<file path="src/rtl/tank_pkg.sv">
// Shared constants and types for the tank renderer: colours, direction codes and channel states.
package tank_pkg;

    localparam logic [11:0] RED    = 12'hF00;
    localparam logic [11:0] GREEN  = 12'h0F0;
    localparam logic [11:0] BLUE   = 12'h00F;
    localparam logic [11:0] WHITE  = 12'hFFF;
    localparam logic [11:0] BLACK  = 12'h000;
    localparam logic [11:0] YELLOW = 12'hFF0;

    localparam logic [1:0] DIR_UP    = 2'b00;
    localparam logic [1:0] DIR_DOWN  = 2'b01;
    localparam logic [1:0] DIR_LEFT  = 2'b10;
    localparam logic [1:0] DIR_RIGHT = 2'b11;

    typedef enum logic [1:0] {
        ST_IDLE    = 2'd0,
        ST_ALIVE   = 2'd1,
        ST_EXPLODE = 2'd2,
        ST_DEAD    = 2'd3
    } chan_state_t;

    function automatic logic in_range(input logic signed [11:0] v,
                                      input logic signed [11:0] lo,
                                      input logic signed [11:0] hi);
        return (v >= lo) && (v <= hi);
    endfunction

endpackage

</file>
<file path="src/rtl/tank_chan.sv">
// One tank channel: lifecycle FSM, explosion counter, stage-1 offset registers and the shape test.
module tank_chan
    import tank_pkg::*;
#(
    parameter int CELL        = 20,
    parameter int X_OFF       = 160,
    parameter int Y_OFF       = 40,
    parameter int EXPL_FRAMES = 16
) (
    input  logic        clk,
    input  logic        rst_n,
    input  logic        frame_start,
    input  logic [10:0] VGA_xpos,
    input  logic [10:0] VGA_ypos,
    input  logic [4:0]  x_rel_pos,
    input  logic [4:0]  y_rel_pos,
    input  logic        tank_state,
    input  logic        tank_ide,
    input  logic [1:0]  tank_dir,
    input  logic        tank_hit,
    output logic        hit,
    output logic [11:0] colour,
    output logic        expl_busy
);

    // Counter is at least 4 bits so the radius/colour taps cnt[3:1] always exist.
    localparam int CW = (EXPL_FRAMES > 16) ? $clog2(EXPL_FRAMES) : 4;
    localparam logic [CW-1:0] CNT_LAST = CW'(EXPL_FRAMES - 1);

    chan_state_t        state_r;
    logic [CW-1:0]      cnt_r;
    logic               busy_r;

    logic [11:0]        cx_s, cy_s;
    logic signed [11:0] dx_s, dy_s;

    logic signed [11:0] dx_r, dy_r;
    chan_state_t        st1_r;
    logic [2:0]         cnt1_r;
    logic               ide1_r;
    logic [1:0]         dir1_r;

    logic signed [11:0] rad_raw_s, rad_s;
    logic               body_s, barrel_s;

    assign cx_s = 12'(X_OFF) + 12'(x_rel_pos) * 12'(CELL);
    assign cy_s = 12'(Y_OFF) + 12'(y_rel_pos) * 12'(CELL);
    assign dx_s = $signed({1'b0, VGA_xpos} - cx_s);
    assign dy_s = $signed({1'b0, VGA_ypos} - cy_s);

    // Channel lifecycle; tank_state=0 wins over everything, including a hit.
    always_ff @(posedge clk or negedge rst_n) begin
        if (!rst_n) begin
            state_r <= ST_IDLE;
            cnt_r   <= '0;
            busy_r  <= 1'b0;
        end else if (!tank_state) begin
            state_r <= ST_IDLE;
            cnt_r   <= '0;
            busy_r  <= 1'b0;
        end else begin
            case (state_r)
                ST_IDLE: begin
                    state_r <= ST_ALIVE;
                end
                ST_ALIVE: begin
                    if (tank_hit) begin
                        state_r <= ST_EXPLODE;
                        cnt_r   <= '0;
                        busy_r  <= 1'b1;
                    end else begin
                        state_r <= ST_ALIVE;
                    end
                end
                ST_EXPLODE: begin
                    if (frame_start && (cnt_r == CNT_LAST)) begin
                        state_r <= ST_DEAD;
                        cnt_r   <= '0;
                        busy_r  <= 1'b0;
                    end else if (frame_start) begin
                        cnt_r <= cnt_r + CW'(1);
                    end else begin
                        cnt_r <= cnt_r;
                    end
                end
                ST_DEAD: begin
                    state_r <= ST_DEAD;
                end
                default: begin
                    state_r <= ST_IDLE;
                    cnt_r   <= '0;
                    busy_r  <= 1'b0;
                end
            endcase
        end
    end

    // Stage 1: pixel offsets together with the state snapshot they are drawn against.
    always_ff @(posedge clk or negedge rst_n) begin
        if (!rst_n) begin
            dx_r   <= 12'sd0;
            dy_r   <= 12'sd0;
            st1_r  <= ST_IDLE;
            cnt1_r <= 3'd0;
            ide1_r <= 1'b0;
            dir1_r <= 2'b00;
        end else begin
            dx_r   <= dx_s;
            dy_r   <= dy_s;
            st1_r  <= state_r;
            cnt1_r <= cnt_r[3:1];
            ide1_r <= tank_ide;
            dir1_r <= tank_dir;
        end
    end

    assign rad_raw_s = 12'sd2 + $signed({9'd0, cnt1_r});
    assign rad_s     = (rad_raw_s > 12'sd9) ? 12'sd9 : rad_raw_s;
    assign body_s    = in_range(dx_r, -12'sd5, 12'sd5) && in_range(dy_r, -12'sd5, 12'sd5);

    // Barrel: three pixels wide, 6..9 pixels out from the centre along the facing.
    always_comb begin
        barrel_s = 1'b0;
        case (dir1_r)
            DIR_UP:    barrel_s = in_range(dx_r, -12'sd1, 12'sd1) && in_range(dy_r, -12'sd9, -12'sd6);
            DIR_DOWN:  barrel_s = in_range(dx_r, -12'sd1, 12'sd1) && in_range(dy_r, 12'sd6, 12'sd9);
            DIR_LEFT:  barrel_s = in_range(dy_r, -12'sd1, 12'sd1) && in_range(dx_r, -12'sd9, -12'sd6);
            DIR_RIGHT: barrel_s = in_range(dy_r, -12'sd1, 12'sd1) && in_range(dx_r, 12'sd6, 12'sd9);
            default:   barrel_s = 1'b0;
        endcase
    end

    // Shape test and colour for the sampled state.
    always_comb begin
        hit    = 1'b0;
        colour = BLACK;
        case (st1_r)
            ST_ALIVE: begin
                hit    = body_s || barrel_s;
                colour = ide1_r ? BLUE : RED;
            end
            ST_EXPLODE: begin
                hit    = in_range(dx_r, -rad_s, rad_s) && in_range(dy_r, -rad_s, rad_s);
                colour = cnt1_r[0] ? RED : YELLOW;
            end
            default: begin
                hit    = 1'b0;
                colour = BLACK;
            end
        endcase
    end

    assign expl_busy = busy_r;

endmodule

</file>
<file path="src/rtl/tank_render_multi.sv">
// Multi-tank sprite renderer: N_TANK channels feeding a lowest-index-wins priority encoder,
// with registered VGA outputs two clocks after the pixel coordinates.
module tank_render_multi
    import tank_pkg::*;
#(
    parameter int N_TANK      = 4,
    parameter int CELL        = 20,
    parameter int X_OFF       = 160,
    parameter int Y_OFF       = 40,
    parameter int EXPL_FRAMES = 16
) (
    input  logic                  clk,
    input  logic                  rst_n,
    input  logic                  frame_start,
    input  logic [10:0]           VGA_xpos,
    input  logic [10:0]           VGA_ypos,
    input  logic [5*N_TANK-1:0]   x_rel_pos,
    input  logic [5*N_TANK-1:0]   y_rel_pos,
    input  logic [N_TANK-1:0]     tank_state,
    input  logic [N_TANK-1:0]     tank_ide,
    input  logic [2*N_TANK-1:0]   tank_dir,
    input  logic [N_TANK-1:0]     tank_hit,
    output logic [11:0]           VGA_data,
    output logic                  VGA_en,
    output logic [N_TANK-1:0]     expl_busy
);

    logic [N_TANK-1:0] hit_s;
    logic [11:0]       colour_s [N_TANK];
    logic [11:0]       sel_data_s;
    logic              sel_en_s;
    logic [11:0]       data_r;
    logic              en_r;

    for (genvar i = 0; i < N_TANK; i++) begin : g_chan
        tank_chan #(
            .CELL        (CELL),
            .X_OFF       (X_OFF),
            .Y_OFF       (Y_OFF),
            .EXPL_FRAMES (EXPL_FRAMES)
        ) u_chan (
            .clk         (clk),
            .rst_n       (rst_n),
            .frame_start (frame_start),
            .VGA_xpos    (VGA_xpos),
            .VGA_ypos    (VGA_ypos),
            .x_rel_pos   (x_rel_pos[5*i +: 5]),
            .y_rel_pos   (y_rel_pos[5*i +: 5]),
            .tank_state  (tank_state[i]),
            .tank_ide    (tank_ide[i]),
            .tank_dir    (tank_dir[2*i +: 2]),
            .tank_hit    (tank_hit[i]),
            .hit         (hit_s[i]),
            .colour      (colour_s[i]),
            .expl_busy   (expl_busy[i])
        );
    end

    // Priority encoder: the first hitting channel claims the pixel.
    always_comb begin
        sel_en_s   = 1'b0;
        sel_data_s = BLACK;
        for (int i = 0; i < N_TANK; i++) begin
            sel_data_s = (hit_s[i] && !sel_en_s) ? colour_s[i] : sel_data_s;
            sel_en_s   = sel_en_s | hit_s[i];
        end
    end

    // Stage 2 output registers.
    always_ff @(posedge clk or negedge rst_n) begin
        if (!rst_n) begin
            data_r <= BLACK;
            en_r   <= 1'b0;
        end else begin
            data_r <= sel_data_s;
            en_r   <= sel_en_s;
        end
    end

    assign VGA_data = data_r;
    assign VGA_en   = en_r;

endmodule
</file>
<file path="config.mk">
export PLATFORM = asap7
export DESIGN_NAME = tank_render_multi
export DESIGN_NICKNAME = d
export VERILOG_FILES = /design/src/rtl/tank_pkg.sv /design/src/rtl/tank_chan.sv /design/src/rtl/tank_render_multi.sv
export SDC_FILE = /design/constraint.sdc
export NUM_CORES = 1
export LEC_CHECK = 0
export BUFFER_PORTS_ARGS = -buffer_cell BUFx2_ASAP7_75t_R
export CAP_MARGIN = 20
export CORE_MARGIN = 1
export CORE_UTILIZATION = 45
export CORNER = TC
export CTS_BUF_LIST = BUFx8_ASAP7_75t_R BUFx16f_ASAP7_75t_R
export CTS_CLUSTER_DIAMETER = 50
export DETAILED_ROUTE_END_ITERATION = 8
export PLACE_DENSITY = 0.73
export SLEW_MARGIN = 10
export SYNTH_ARGS = -nofsm -noshare
export SYNTH_HDL_FRONTEND = slang
export SYNTH_SLANG_ARGS = --single-unit
</file>
<file path="constraint.sdc">
# times in ps, capacitances in fF
create_clock -name clk -period 1100 [get_ports clk]
set_clock_uncertainty 20 [all_clocks]
set_input_delay 220 -clock clk [delete_from_list [all_inputs] [get_ports clk]]
set_output_delay 220 -clock clk [all_outputs]
set_load 2 [all_outputs]
</file>
== Word-level counts from Yosys, hierarchy flattened ==
Cells that the tools add are included.

* Output and inout port bits: 17
* Bits of input ports: 85
* Word-level logic and storage cells: 387
* Bits in registers: 169

* Add/sub/neg operators: 28
* Mux-type cells: 80
* Multipliers: 8
* Bitwise gates (word level): 3
* $lt $le $gt $ge: 84
* Reductions and logical operators: 94
* Equal/unequal tests: 52

{| class="wikitable"
|+ Operators by type and width
! operator !! count
|-
| greater-or-equal comparator 12 x 4 -> 1 bit (second input constant) || 16
|-
| <= comparator 12 x 4 -> 1 bit (second input constant) || 16
|-
| 2-to-1 mux 12 bit || 12
|-
| greater-or-equal comparator 12 x 1 -> 1 bit (second input constant) || 8
|-
| greater-or-equal comparator 12 bit || 8
|-
| greater-or-equal comparator 12 x 5 -> 1 bit (second input constant) || 8
|-
| <= comparator 12 bit || 8
|-
| <= comparator 12 x 2 -> 1 bit (second input constant) || 8
|-
| <= comparator 12 x 5 -> 1 bit (second input constant) || 8
|-
| one-hot mux 12 bit (2 select lines) || 4
|-
| subtractor 11 x 12 -> 12 bit || 8
|-
| logical AND 1 bit || 71
|-
| multiplier 5 x 3 -> 8 bit (second input constant) || 8
|-
| 2-to-1 mux 4 bit || 16
|-
| > comparator 12 x 5 -> 1 bit (second input constant) || 4
|-
| negator 12 bit || 4
|-
| adder 6 x 10 -> 11 bit (first input constant) || 4
|-
| adder 8 x 10 -> 11 bit (first input constant) || 4
|-
| == test 2 bit (second input constant) || 20
|-
| 2-to-1 mux 8 bit || 4
|-
| one-hot mux 2 bit (4 select lines) || 4
|-
| one-hot mux 4 bit (2 select lines) || 4
|-
| == test 2 x 1 -> 1 bit (second input constant) || 12
|-
| 2-to-1 mux 2 bit || 12
|-
| other kinds (15) || 78
|}

== Longest topological paths before layout ==
Gate-level depths: netlist of the first run.

* Depth after elaboration: 13
* Gate-level depth with buffers: 13

== Modules after synthesis ==
Synthesis of the first run repeated with hierarchy kept, for this count alone.

* Cell total of the unflattened synthesis: 1457
* Area, all modules: 194.964 µm²

{| class="wikitable"
|+ By module, submodules not included
! module !! cells each !! seq. area each (µm²) !! area each (µm²) !! times used
|-
| tank_chan at g_chan[1].u_chan ... || 339 || 14.784 || 45.781 || 2
|-
| tank_chan at g_chan[3].u_chan || 335 || 14.784 || 45.242 || 1
|-
| tank_chan at g_chan[0].u_chan || 334 || 14.784 || 45.213 || 1
|-
| tank_render_multi || 110 || 4.928 || 12.947 || 1
|}

== Worst setup path before layout of the first run ==
Ideal clock, no wire load.

* Path kind: input -> register
* Start point: in y_rel_pos[8]
* End point: reg g_chan[1].u_chan.dy_r[10]
* Library setup time: 19.1 ps
* Stages: 10
* Buffers on the path: 1
* Arrival: 605.4 ps
* Setup slack: 455.5 ps
* Cells stage by stage: BUFx2 > XNOR2x2 > OR3x1 > FAx1 > XNOR2x2 > FAx1 > FAx1 > FAx1 > FAx1 > XNOR2x2

* Word-level cells in the longest chain between the ends: 3

{| class="wikitable"
|+ RTL lines
! element !! line !! source
|-
| start: declaration || tank_render_multi.sv:18 || <nowiki>input logic [5*N_TANK-1:0] y_rel_pos,</nowiki>
|-
| multiplier 5 x 3 -> 8 bit || tank_chan.sv:47 || <nowiki>assign cy_s = 12'(Y_OFF) + 12'(y_rel_pos) * 12'(CELL);</nowiki>
|-
| adder 6 x 10 -> 11 bit || tank_chan.sv:47 ||
|-
| subtractor 11 x 12 -> 12 bit || tank_chan.sv:49 || <nowiki>assign dy_s = $signed({1'b0, VGA_ypos} - cy_s);</nowiki>
|-
| via g_chan[1].u_chan.dy_s[10] || tank_chan.sv:35 || <nowiki>logic signed [11:0] dx_s, dy_s;</nowiki>
|-
| end signal: assignment || tank_chan.sv:109 || <nowiki>dy_r <= dy_s;</nowiki>
|-
| end: declaration || tank_chan.sv:37 || <nowiki>logic signed [11:0] dx_r, dy_r;</nowiki>
|}

The timed path passes the listed nets, and every way through them passes these cells.
A chain may end at the register's enable or synchronous reset.

== Worst setup path in the final report of the first run ==
* Start point: in y_rel_pos[11]
* End point: reg g_chan[2].u_chan.dy_r[10]

* Word-level cells in the longest chain between the ends: 3

{| class="wikitable"
|+ RTL lines
! element !! line
|-
| multiplier 5 x 3 -> 8 bit || tank_chan.sv:47
|-
| adder 6 x 10 -> 11 bit || tank_chan.sv:47
|-
| subtractor 11 x 12 -> 12 bit || tank_chan.sv:49
|-
| via g_chan[2].u_chan.dy_s[10] || tank_chan.sv:35
|-
| end signal: assignment || tank_chan.sv:109
|-
| end: declaration || tank_chan.sv:37
|}

The timed path passes the listed nets, and every way through them passes these cells.

==> flow_summary.toml, run 1 <==
[detailed_routing]
ant_nets = 0
vias_per_cell = 7.204
drc_errors = 0
routedWlPerCell_um = 1.949
drtIter0Drc = 362
finalWirelength_um = 2949
first_pass_iters = 4
vias = 10900

[clock_tree]
cts_resized = 0
cts.path.max_buffers = 2
cts_setup_buffers = 0
cts_made_buffers = 17
cts_root_buffer = "BUFx8"
clk_pin_slew_ps = 12
htree_levels = 4
clkLatencyLatePin_ps = 80
numClockSinks = 148
cts_tree = "done"
cts_hold_buf = 0

[global_routing]
grt_pass1_vias = 10240
track_usage_pct = 8.390
grt_overflow = 0
grt_max_degree = 81
grt_pass1_wl_um = 4805

[sta]
fin_crit_ps = 591.0
drv_slew = 0
fmax_mhz = 1692
hold_viol_final = 0
slew_headroom_pct = 21.53
rsz0062_at_grt = "no"
fin_crit_sh_pct = 53.73
fin_setup_tns_ps = 0
setup_viol = 0
worst_pin_slew_ps = 251.1

[critical_path]
critPathTopFamily = "adder cells"
cp_slowest_stage_delay_ps = 66
cp_data_arrival_time_ps = 623
crit_start = "y_rel_pos[11]"
path_class = "in2reg"
critPathSlowestCell = "FAx1"
path_buf_inv = 4
regToRegSetupSlack_ps = 602
r2r_start = "g_chan[3].u_chan.dy_r[1]"
path_cells = "BUFx2 > XOR2x2 > AND2x2 > INVx1 > FAx1 > XNOR2x2 > FAx1 > INVx1 > FAx1 > INVx1 > MAJx2 > MAJx2 > XNOR2x2"
cp.required_ps = 1132
startpoint_type = "primary input"
path_max_fanout = 8
crit_path_end_kind = "flip-flop"

[yosys]
synth_area_leaders = "DFFASRHQNx1, XNOR2x2, FAx1"
synth_ff_type = "DFFASRHQNx1"
avgSynthCellArea_um2 = 0.1363
yosysUniqueCellTypes = 41
synth_cells = 1172
synthDominantCellAreaShare_pct = 35.12
yosysWarnings = 1
ys_ff_latch = 148
yosysSeqAreaShare_pct = 35.12
synth_top_cell_by_area = "DFFASRHQNx1"
synth-async-reset-ratio_pct = 100.0
syn_area_um2 = 159.8

[place]
dp_cells = 1482
hpwl_um = 2326
placed_area_um2 = 171.9
place_congestion = 0.5966
portBuffers = 101

[power]
power_leakage_uw = 0.1192
seq_power_share_pct = 36.8
p_clk_share_pct = 34.9
p_comb_share_pct = 28.3
swShare_pct = 32.70
power.density_nw_per_um2 = 2927
switchingPower_uw = 170.8
internal_power_uw = 351.4
irDropWorstVdd_v = 0.001193

[floorplanning]
start_util_pct = 45.63
coreArea_um2 = 350.1
die_h_um = 20.84
die_w_um = 20.84
die_area_um2 = 434.3
io_pins = 102
rows = 69

[layout]
finalNetCount = 1503
finalNonFillerCells = 1513
final_common_cell = "INVx1"
nFillCells = 1757
fin_area_um2 = 178.5
antenna_cells = 0
seq_area_um2 = 56.10
syn_to_final_growth_pct = 11.71
layout_common_cells = "INVx1, DFFASRHQNx1, TIEHIx1, BUFx2, XNOR2x2"
multiInputGateArea_um2 = 89.78
drive_gt1_share_pct = 31.78

[flow_run]
maxCapViolCount = 0

[hold_path]
hp-class = "reg2reg"
hold_start = "g_chan[1].u_chan.cnt_r[3]"

[outcome]
status = "finished, final reports clean"
## cell families (layout without fill, tap and decap cells)
kind of cell	after synthesis	after routing	synth area share, %
compound gates	266	266	19.11
xor+xnor	94	94	9.437
fa+ha+maj	70	70	8.260
buf+inv	260	316	8.652
flops	148	148	35.12
other cells	1	148	0.02738
simple gates	333	333	19.39
## layer usage
metal  track usage, %  routed length [µm]  part of all wire, %  vias up
M5              1.790                  66                  2.2        0
M7                  0                   0                    0        -
M1                  -                   -                    -     4090
M4              2.041                 274                  9.3       75
M2              19.59                1081                   37     6148
M3              17.45                1526                   52      586
M6                  0                   0                    0        0
## state kept, by name, summed over array words and instances (netlist names)
name	flops
VGA_data	3
VGA_en	1
g_chan.u_chan.cnt1_r	12
g_chan.u_chan.cnt_r	16
g_chan.u_chan.dir1_r	8
g_chan.u_chan.dx_r	42
g_chan.u_chan.dy_r	42
g_chan.u_chan.expl_busy	4
g_chan.u_chan.ide1_r	4
g_chan.u_chan.st1_r	8
g_chan.u_chan.state_r	8
## cell usage after synthesis, types with 3 or more instances
cell type and instances:
INVx1 182, DFFASRHQNx1 148, XNOR2x2 76, BUFx2 74, AND2x2 60, AO21x1 57, FAx1 55, OA21x2 55
AND3x1 48, NOR2x1 43, OA211x2 43, OR3x1 42, NAND2x1 34, AND4x1 31, OR4x1 27, OR2x2 24
OAI21x1 22, AOI21x1 18, XOR2x2 18, AO32x1 17, MAJx2 15, AO22x1 14, AND5x1 11, AO221x1 10
AOI22x1 8, NOR3x1 7, OAI22x1 6, OR5x1 6, OA31x2 3
## layout make-up
type	count	area share, %
tie cells	148	3.627
flip-flops and latches	148	31.44
inverters	182	4.461
clock inverters	13	0.5964
clock buffers	18	3.072
repair buffers	103	4.240
multi-input cells	763	50.31
well taps	138	2.255
## power by group through the flow
| stage | clock [µW] | sequential, µW | combinational (µW) |
|---|---|---|---|
| floorplan | 0 | 185 | 136 |
| global placement | 0 | 194 | 146 |
| detailed placement | 0 | 195 | 148 |
| CTS | 184 | 192 | 148 |
| global route | 189 | 194 | 156 |
| finish | 182 | 192 | 148 |
## through the flow
step | setup WS, ps | util [%] | power (µW) | hold WS, ps
after floorplan | 455.5 | - | 321.3 | 33.32
after global placement | 442.9 | 49.10 | 339.7 | 36.08
after detailed placement | 438.3 | 49.10 | 342.3 | 37.57
after CTS | 511.4 | 50.97 | 524.0 | 34.17
after global routing | 495.3 | 50.97 | 539.1 | 35.51
final | 509.0 | 50.97 | 522.4 | 34.48
## path summary, 6_finish.rpt
| path | endpoint | depth (start not counted) |
|---|---|---|
| worst max-delay path | g_chan[2].u_chan.dy_r[10] | 13 |
| worst min-delay path | g_chan[1].u_chan.cnt1_r[2] | 1 |
| worst max register to register | VGA_data[3] | 8 |
| worst min register to register | g_chan[1].u_chan.cnt1_r[2] | 1 |
| max in group asynchronous | g_chan[2].u_chan.dir1_r[0] | 2 |
| min in group asynchronous | g_chan[3].u_chan.dx_r[6] | 1 |
## worst register-to-register path, stage by stage, from the launching register on
cell         delay, ps
DFFASRHQNx1        141
NOR2x1              81
AND3x1              34
OA211x2             32
OA221x2             37
OR3x1               40
AO22x2              40
AO32x1              32
AO221x1             31
No activity file was read; power rests on OpenSTA's default activity.
==> run 2: changes to the inputs <==
--- a/config.mk
+++ b/config.mk
@@ -13,7 +13,7 @@
 export CTS_BUF_LIST = BUFx8_ASAP7_75t_R BUFx16f_ASAP7_75t_R
 export CTS_CLUSTER_DIAMETER = 50
 export DETAILED_ROUTE_END_ITERATION = 8
-export PLACE_DENSITY = 0.73
+export PLACE_DENSITY = 0.75
 export SLEW_MARGIN = 10
 export SYNTH_ARGS = -nofsm -noshare
 export SYNTH_HDL_FRONTEND = slang
==> constraint.sdc (replaced) <==
# times in ps, capacitances in fF
create_clock -name clk -period 480 [get_ports clk]
set_clock_uncertainty 20 [all_clocks]
set_input_delay 96 -clock clk [delete_from_list [all_inputs] [get_ports clk]]
set_output_delay 96 -clock clk [all_outputs]
set_load 2 [all_outputs]
==> flow_summary.toml, run 2 (synthesis gave the netlist of run 1 again) <==
[outcome]
status = "finished, final reports clean"

[critical_path]
cp_slowest_stage_delay_ps = 57
startpoint_type = "primary input"
critPathSlowestCell = "FAx1"
cp_data_arrival_time_ps = 475
path_class = "in2reg"
path_cells = "BUFx2 > XNOR2x2 > OR3x1 > FAx1 > XNOR2x2 > FAx1 > FAx1 > FAx1 > FAx1 > XNOR2x2"
crit_top_cell = "FAx1"
crit_path_end_kind = "flip-flop"
path_max_fanout = 2
cp.required_ps = 513

[clock_tree]
cts_made_buffers = 17
htree_levels = 4
cts_resized = 0
cts.path.max_buffers = 2
cts_tree = "done"
numClockSinks = 148
cts_root_buffer = "BUFx8"
clk_pin_slew_ps = 14
cts_setup_buffers = 0
clkLatencyLatePin_ps = 81

[layout]
largestRegisters = "g_chan.u_chan.dx_r (42), g_chan.u_chan.dy_r (42), g_chan.u_chan.cnt_r (16)"
finalCoreUtilization_pct = 53.48
layout_common_cells = "INVx1, DFFASRHQNx1, TIEHIx1, BUFx2, XNOR2x2"
final_common_cell = "INVx1"
finalNetCount = 1576
seq_area_um2 = 56.10
nFillCells = 1696
syn_to_final_growth_pct = 17.19
antenna_cells = 0
multiInputGateArea_um2 = 89.90
drive_gt1_share_pct = 35.54

[sta]
fin_crit_ps = 442.2
fmax_mhz = 2262
drv_slew = 0
slew_headroom_pct = 14.76
rsz0062_at_grt = "no"
fin_crit_sh_pct = 92.12
setup_viol = 0
worst_pin_slew_ps = 272.8
hold_viol_final = 0

[place]
place_congestion = 0.5977
portBuffers = 101
hpwl_um = 2418

[detailed_routing]
routedWlPerCell_um = 1.932
wirelength_m2_um = 1087
vias = 11340
first_pass_iters = 4
routed-wl-m3_um = 1613
top_layer = "M5"
ant_nets = 0
drc_errors = 0
finalWirelength_um = 3066
vias_per_cell = 7.148
dr_wl_m4_um = 293
drtIter0Drc = 367

[global_routing]
grt_pass1_vias = 10640
track_usage_pct = 8.709
grt_pass1_wl_um = 5021
grt_overflow = 0
grt_max_degree = 85

[flow_run]
maxCapViolCount = 0

[floorplanning]
die_h_um = 20.84
io_pins = 102
die_area_um2 = 434.3
rows = 69
start_util_pct = 45.63
die_w_um = 20.84
coreArea_um2 = 350.1

[power]
power.density_nw_per_um2 = 6723
irDropWorstVdd_v = 0.003041
power_leakage_uw = 0.1281
power_uw = 1259

[hold_path]
hp-class = "in2reg"
==> run 2: cell type report <==
type / instances / share of cell area, %
Clock inverter: 15 / 1.791
Inverter: 182 / 4.268
Multi-Input combinational cell: 763 / 48.02
Tie cell: 148 / 3.458
Tap cell: 138 / 2.149
Timing Repair Buffer: 176 / 7.515
Sequential cell: 148 / 29.97
Clock buffer: 17 / 2.835
==> run 2: path summary, 6_finish.rpt <==
kind                                             startpoint                    endpoint  slack, ps  depth (start not counted)
worst max register to register     g_chan[3].u_chan.dx_r[1]                 VGA_data[7]         57                          8
worst max-delay path                           y_rel_pos[6]   g_chan[1].u_chan.dy_r[10]         38                         10
max in group asynchronous                             rst_n  g_chan[2].u_chan.dir1_r[1]        300                          2
min in group asynchronous                             rst_n  g_chan[3].u_chan.dir1_r[0]         19                          1
worst min-delay path                            tank_ide[0]     g_chan[0].u_chan.ide1_r         15                          2
worst min register to register  g_chan[3].u_chan.state_r[0]   g_chan[3].u_chan.st1_r[0]         32                          1
==> run 2: routing by layer <==
| layer | GRT usage [%] | vias up |
|---|---|---|
| M7 | 0 | - |
| M6 | 0 | 0 |
| M5 | 1.809 | 0 |
| M4 | 2.050 | 71 |
| M3 | 18.27 | 647 |
| M2 | 20.23 | 6390 |
| M1 | - | 4236 |
==> run 2: power by group <==
| part | total (µW) | internal [µW] | switching, µW |
|---|---|---|---|
| combinational | 362 | 184 | 178 |
| clock | 459 | 261 | 199 |
| sequential | 438 | 383 | 54.4 |
| total | 1260 | 828 | 431 |
==> run 2: critical path, delay by kind of cell <==
kind / cells / cell delay (ps)
simple gates: 1 / 35
buf+inv: 1 / 16
xor+xnor: 3 / 117
fa+ha+maj: 5 / 211
==> run 2: through the flow <==
stage	cell area (µm²)	instances	hold WS, ps	setup slack [ps]	TNS, ps
finish	187.2	1587	14.60	37.83	0
detailed placement	177.4	1539	36.49	-37.20	-265.9
floorplan	167.9	1319	33.32	-32.00	-164.6
global route	187.2	1587	12.85	19.91	0
CTS	187.1	1585	0.03946	38.47	0
global placement	177.4	1539	36.90	-35.43	-213.6
==> run 2: timing repair <==
action	in CTS	in global routing
endpoints found under the setup margin	0	0
hold buffers	14	2
hold endpoints to repair	14	2
==> run 3: changes to the inputs <==
--- a/config.mk
+++ b/config.mk
@@ -13,7 +13,8 @@
 export CTS_BUF_LIST = BUFx8_ASAP7_75t_R BUFx16f_ASAP7_75t_R
 export CTS_CLUSTER_DIAMETER = 50
 export DETAILED_ROUTE_END_ITERATION = 8
-export PLACE_DENSITY = 0.75
+export MAX_ROUTING_LAYER = M5
+export PLACE_DENSITY = 0.73
 export SLEW_MARGIN = 10
 export SYNTH_ARGS = -nofsm -noshare
 export SYNTH_HDL_FRONTEND = slang
==> constraint.sdc (replaced) <==
# times in ps, capacitances in fF
create_clock -name clk -period 490 [get_ports clk]
set_clock_uncertainty 20 [all_clocks]
set_input_delay 98 -clock clk [delete_from_list [all_inputs] [get_ports clk]]
set_output_delay 98 -clock clk [all_outputs]
set_load 2 [all_outputs]
==> flow_summary.toml, run 3 (synthesis gave the netlist of run 1 again) <==
[clock_tree]
cts_hold_buf = 11
cts_tree = "done"
cts_setup_buffers = 0
clk_pin_slew_ps = 14
cts_resized = 0
clkLatencyLatePin_ps = 81
numClockSinks = 148
htree_levels = 4
cts_root_buffer = "BUFx8"
cts_made_buffers = 17
cts.path.max_buffers = 2

[critical_path]
path_cells = "BUFx2 > XNOR2x2 > OR3x1 > FAx1 > XNOR2x2 > FAx1 > FAx1 > FAx1 > FAx1 > XNOR2x2"
crit_top_cell = "FAx1"
critPathSlowestCell = "FAx1"
cp.required_ps = 523
r2r_start = "g_chan[3].u_chan.dx_r[1]"
path_class = "in2reg"
critPathTopFamily = "adder cells"
r2r_cells = 8
regToRegSetupSlack_ps = 65
crit_path_end_kind = "flip-flop"
path_max_fanout = 2
path_buf_inv = 1
cp_data_arrival_time_ps = 477
r2r-end = "VGA_data[7]"
cp_slowest_stage_delay_ps = 58
startpoint_type = "primary input"

[sta]
fin_crit_ps = 444.6
worst_pin_slew_ps = 252.8
hold_viol_final = 0
drv_slew = 0
fin_crit_sh_pct = 90.74
slew_headroom_pct = 21.02
final.setup.worst_slack_ps = 45.35
setup_viol = 0
rsz0062_at_grt = "no"
fmax_mhz = 2249

[detailed_routing]
routedWlPerCell_um = 1.909
vias_per_cell = 7.116
ant_nets = 0
vias = 11250
drtIter0Drc = 330
drc_errors = 0
finalWirelength_um = 3018
first_pass_iters = 4

[place]
portBuffers = 101
place_congestion = 0.6617
place_ws_ps = -30.19
hpwl_um = 2425
placed_area_um2 = 177.0
dp_cells = 1536

[layout]
finalCoreUtilization_pct = 53.00
fin_area_um2 = 185.6
layout_common_cells = "INVx1, DFFASRHQNx1, TIEHIx1, BUFx2, XNOR2x2"
finalNonFillerCells = 1581
final_common_cell = "INVx1"
syn_to_final_growth_pct = 16.15
finalNetCount = 1570
largestRegisters = "g_chan.u_chan.dx_r (42), g_chan.u_chan.dy_r (42), g_chan.u_chan.cnt_r (16)"
antenna_cells = 0
drive_gt1_share_pct = 35.27

[floorplanning]
start_util_pct = 45.63
rows = 69
die_area_um2 = 434.3
die_w_um = 20.84
die_h_um = 20.84
coreArea_um2 = 350.1
io_pins = 102

[hold_path]
hold_start = "tank_dir[3]"
hold_path_depth = 1
hp-class = "in2reg"
min_to = "g_chan[1].u_chan.dir1_r[1]"

[power]
power.density_nw_per_um2 = 6587
power_leakage_uw = 0.1270
irDropWorstVdd_v = 0.003293
power_uw = 1222

[global_routing]
track_usage_pct = 11.17
grt_max_degree = 81
grt_pass1_vias = 10430
grt_pass1_wl_um = 4947
grt_overflow = 0

[flow_run]
maxCapViolCount = 0

[outcome]
status = "finished, final reports clean"
## run 3: cell count changes in the layout (fill, tap and decap cells not counted), sizes merged
| cell | delta |
|---|---|
| INV | +4 |
| BUF | -6 |
| CKINVDC | -4 |
## run 3: worst max path at each step
stage	startpoint	to	slack (ps)	cells after the start
floorplan	y_rel_pos[8]	g_chan[1].u_chan.dy_r[10]	-24	10
global placement	y_rel_pos[1]	g_chan[0].u_chan.dy_r[10]	-27	11
detailed placement	y_rel_pos[1]	g_chan[0].u_chan.dy_r[10]	-30	11
CTS	y_rel_pos[1]	g_chan[0].u_chan.dy_r[10]	46	11
global route	y_rel_pos[6]	g_chan[1].u_chan.dy_r[10]	31	10
finish	y_rel_pos[6]	g_chan[1].u_chan.dy_r[10]	45	10
## run 3: final cells by class
class / instances / area, µm²
Clock inverter: 15 / 2.347
Inverter: 182 / 7.990
Timing Repair Buffer: 170 / 13.47
Sequential cell: 148 / 56.10
Multi-Input combinational cell: 763 / 89.84
Clock buffer: 17 / 5.307
Tie cell: 148 / 6.474
Tap cell: 138 / 4.024
Fill cell: 1689 / 164.5
## run 3: through the flow
stage / setup TNS [ps] / hold slack, ps
after floorplan: -96.39 / 33.32
after global placement: -119.9 / 36.73
after detailed placement: -149.5 / 37.83
after CTS: 0 / 0.006939
after global routing: 0 / 0.2606
final: 0 / 2.618
## run 3: worst reg2reg max path: stages (launching register included)
cell and delay (ps):
DFFASRHQNx1 99, NOR2x1 59, AND3x1 31, OA211x2 31, OA211x2 31, OR3x1 40
AO22x2 40, AO32x1 32, AO221x1 31
## run 3: where the power goes
group | switching, µW | internal [µW]
sequential | 54.4 | 375
clock | 189 | 252
combinational | 173 | 179
total | 416 | 807
## run 3: layer usage
metal  wire (µm)  global-route usage, %  vias to the layer above
M1             -                      -                     4223
M2          1122                  20.07                     6394
M3          1577                  18.00                      567
M4           245                  1.799                       66
M5            73                  1.781                        0
M6             0                      -                        0
M7             0                      -                        -
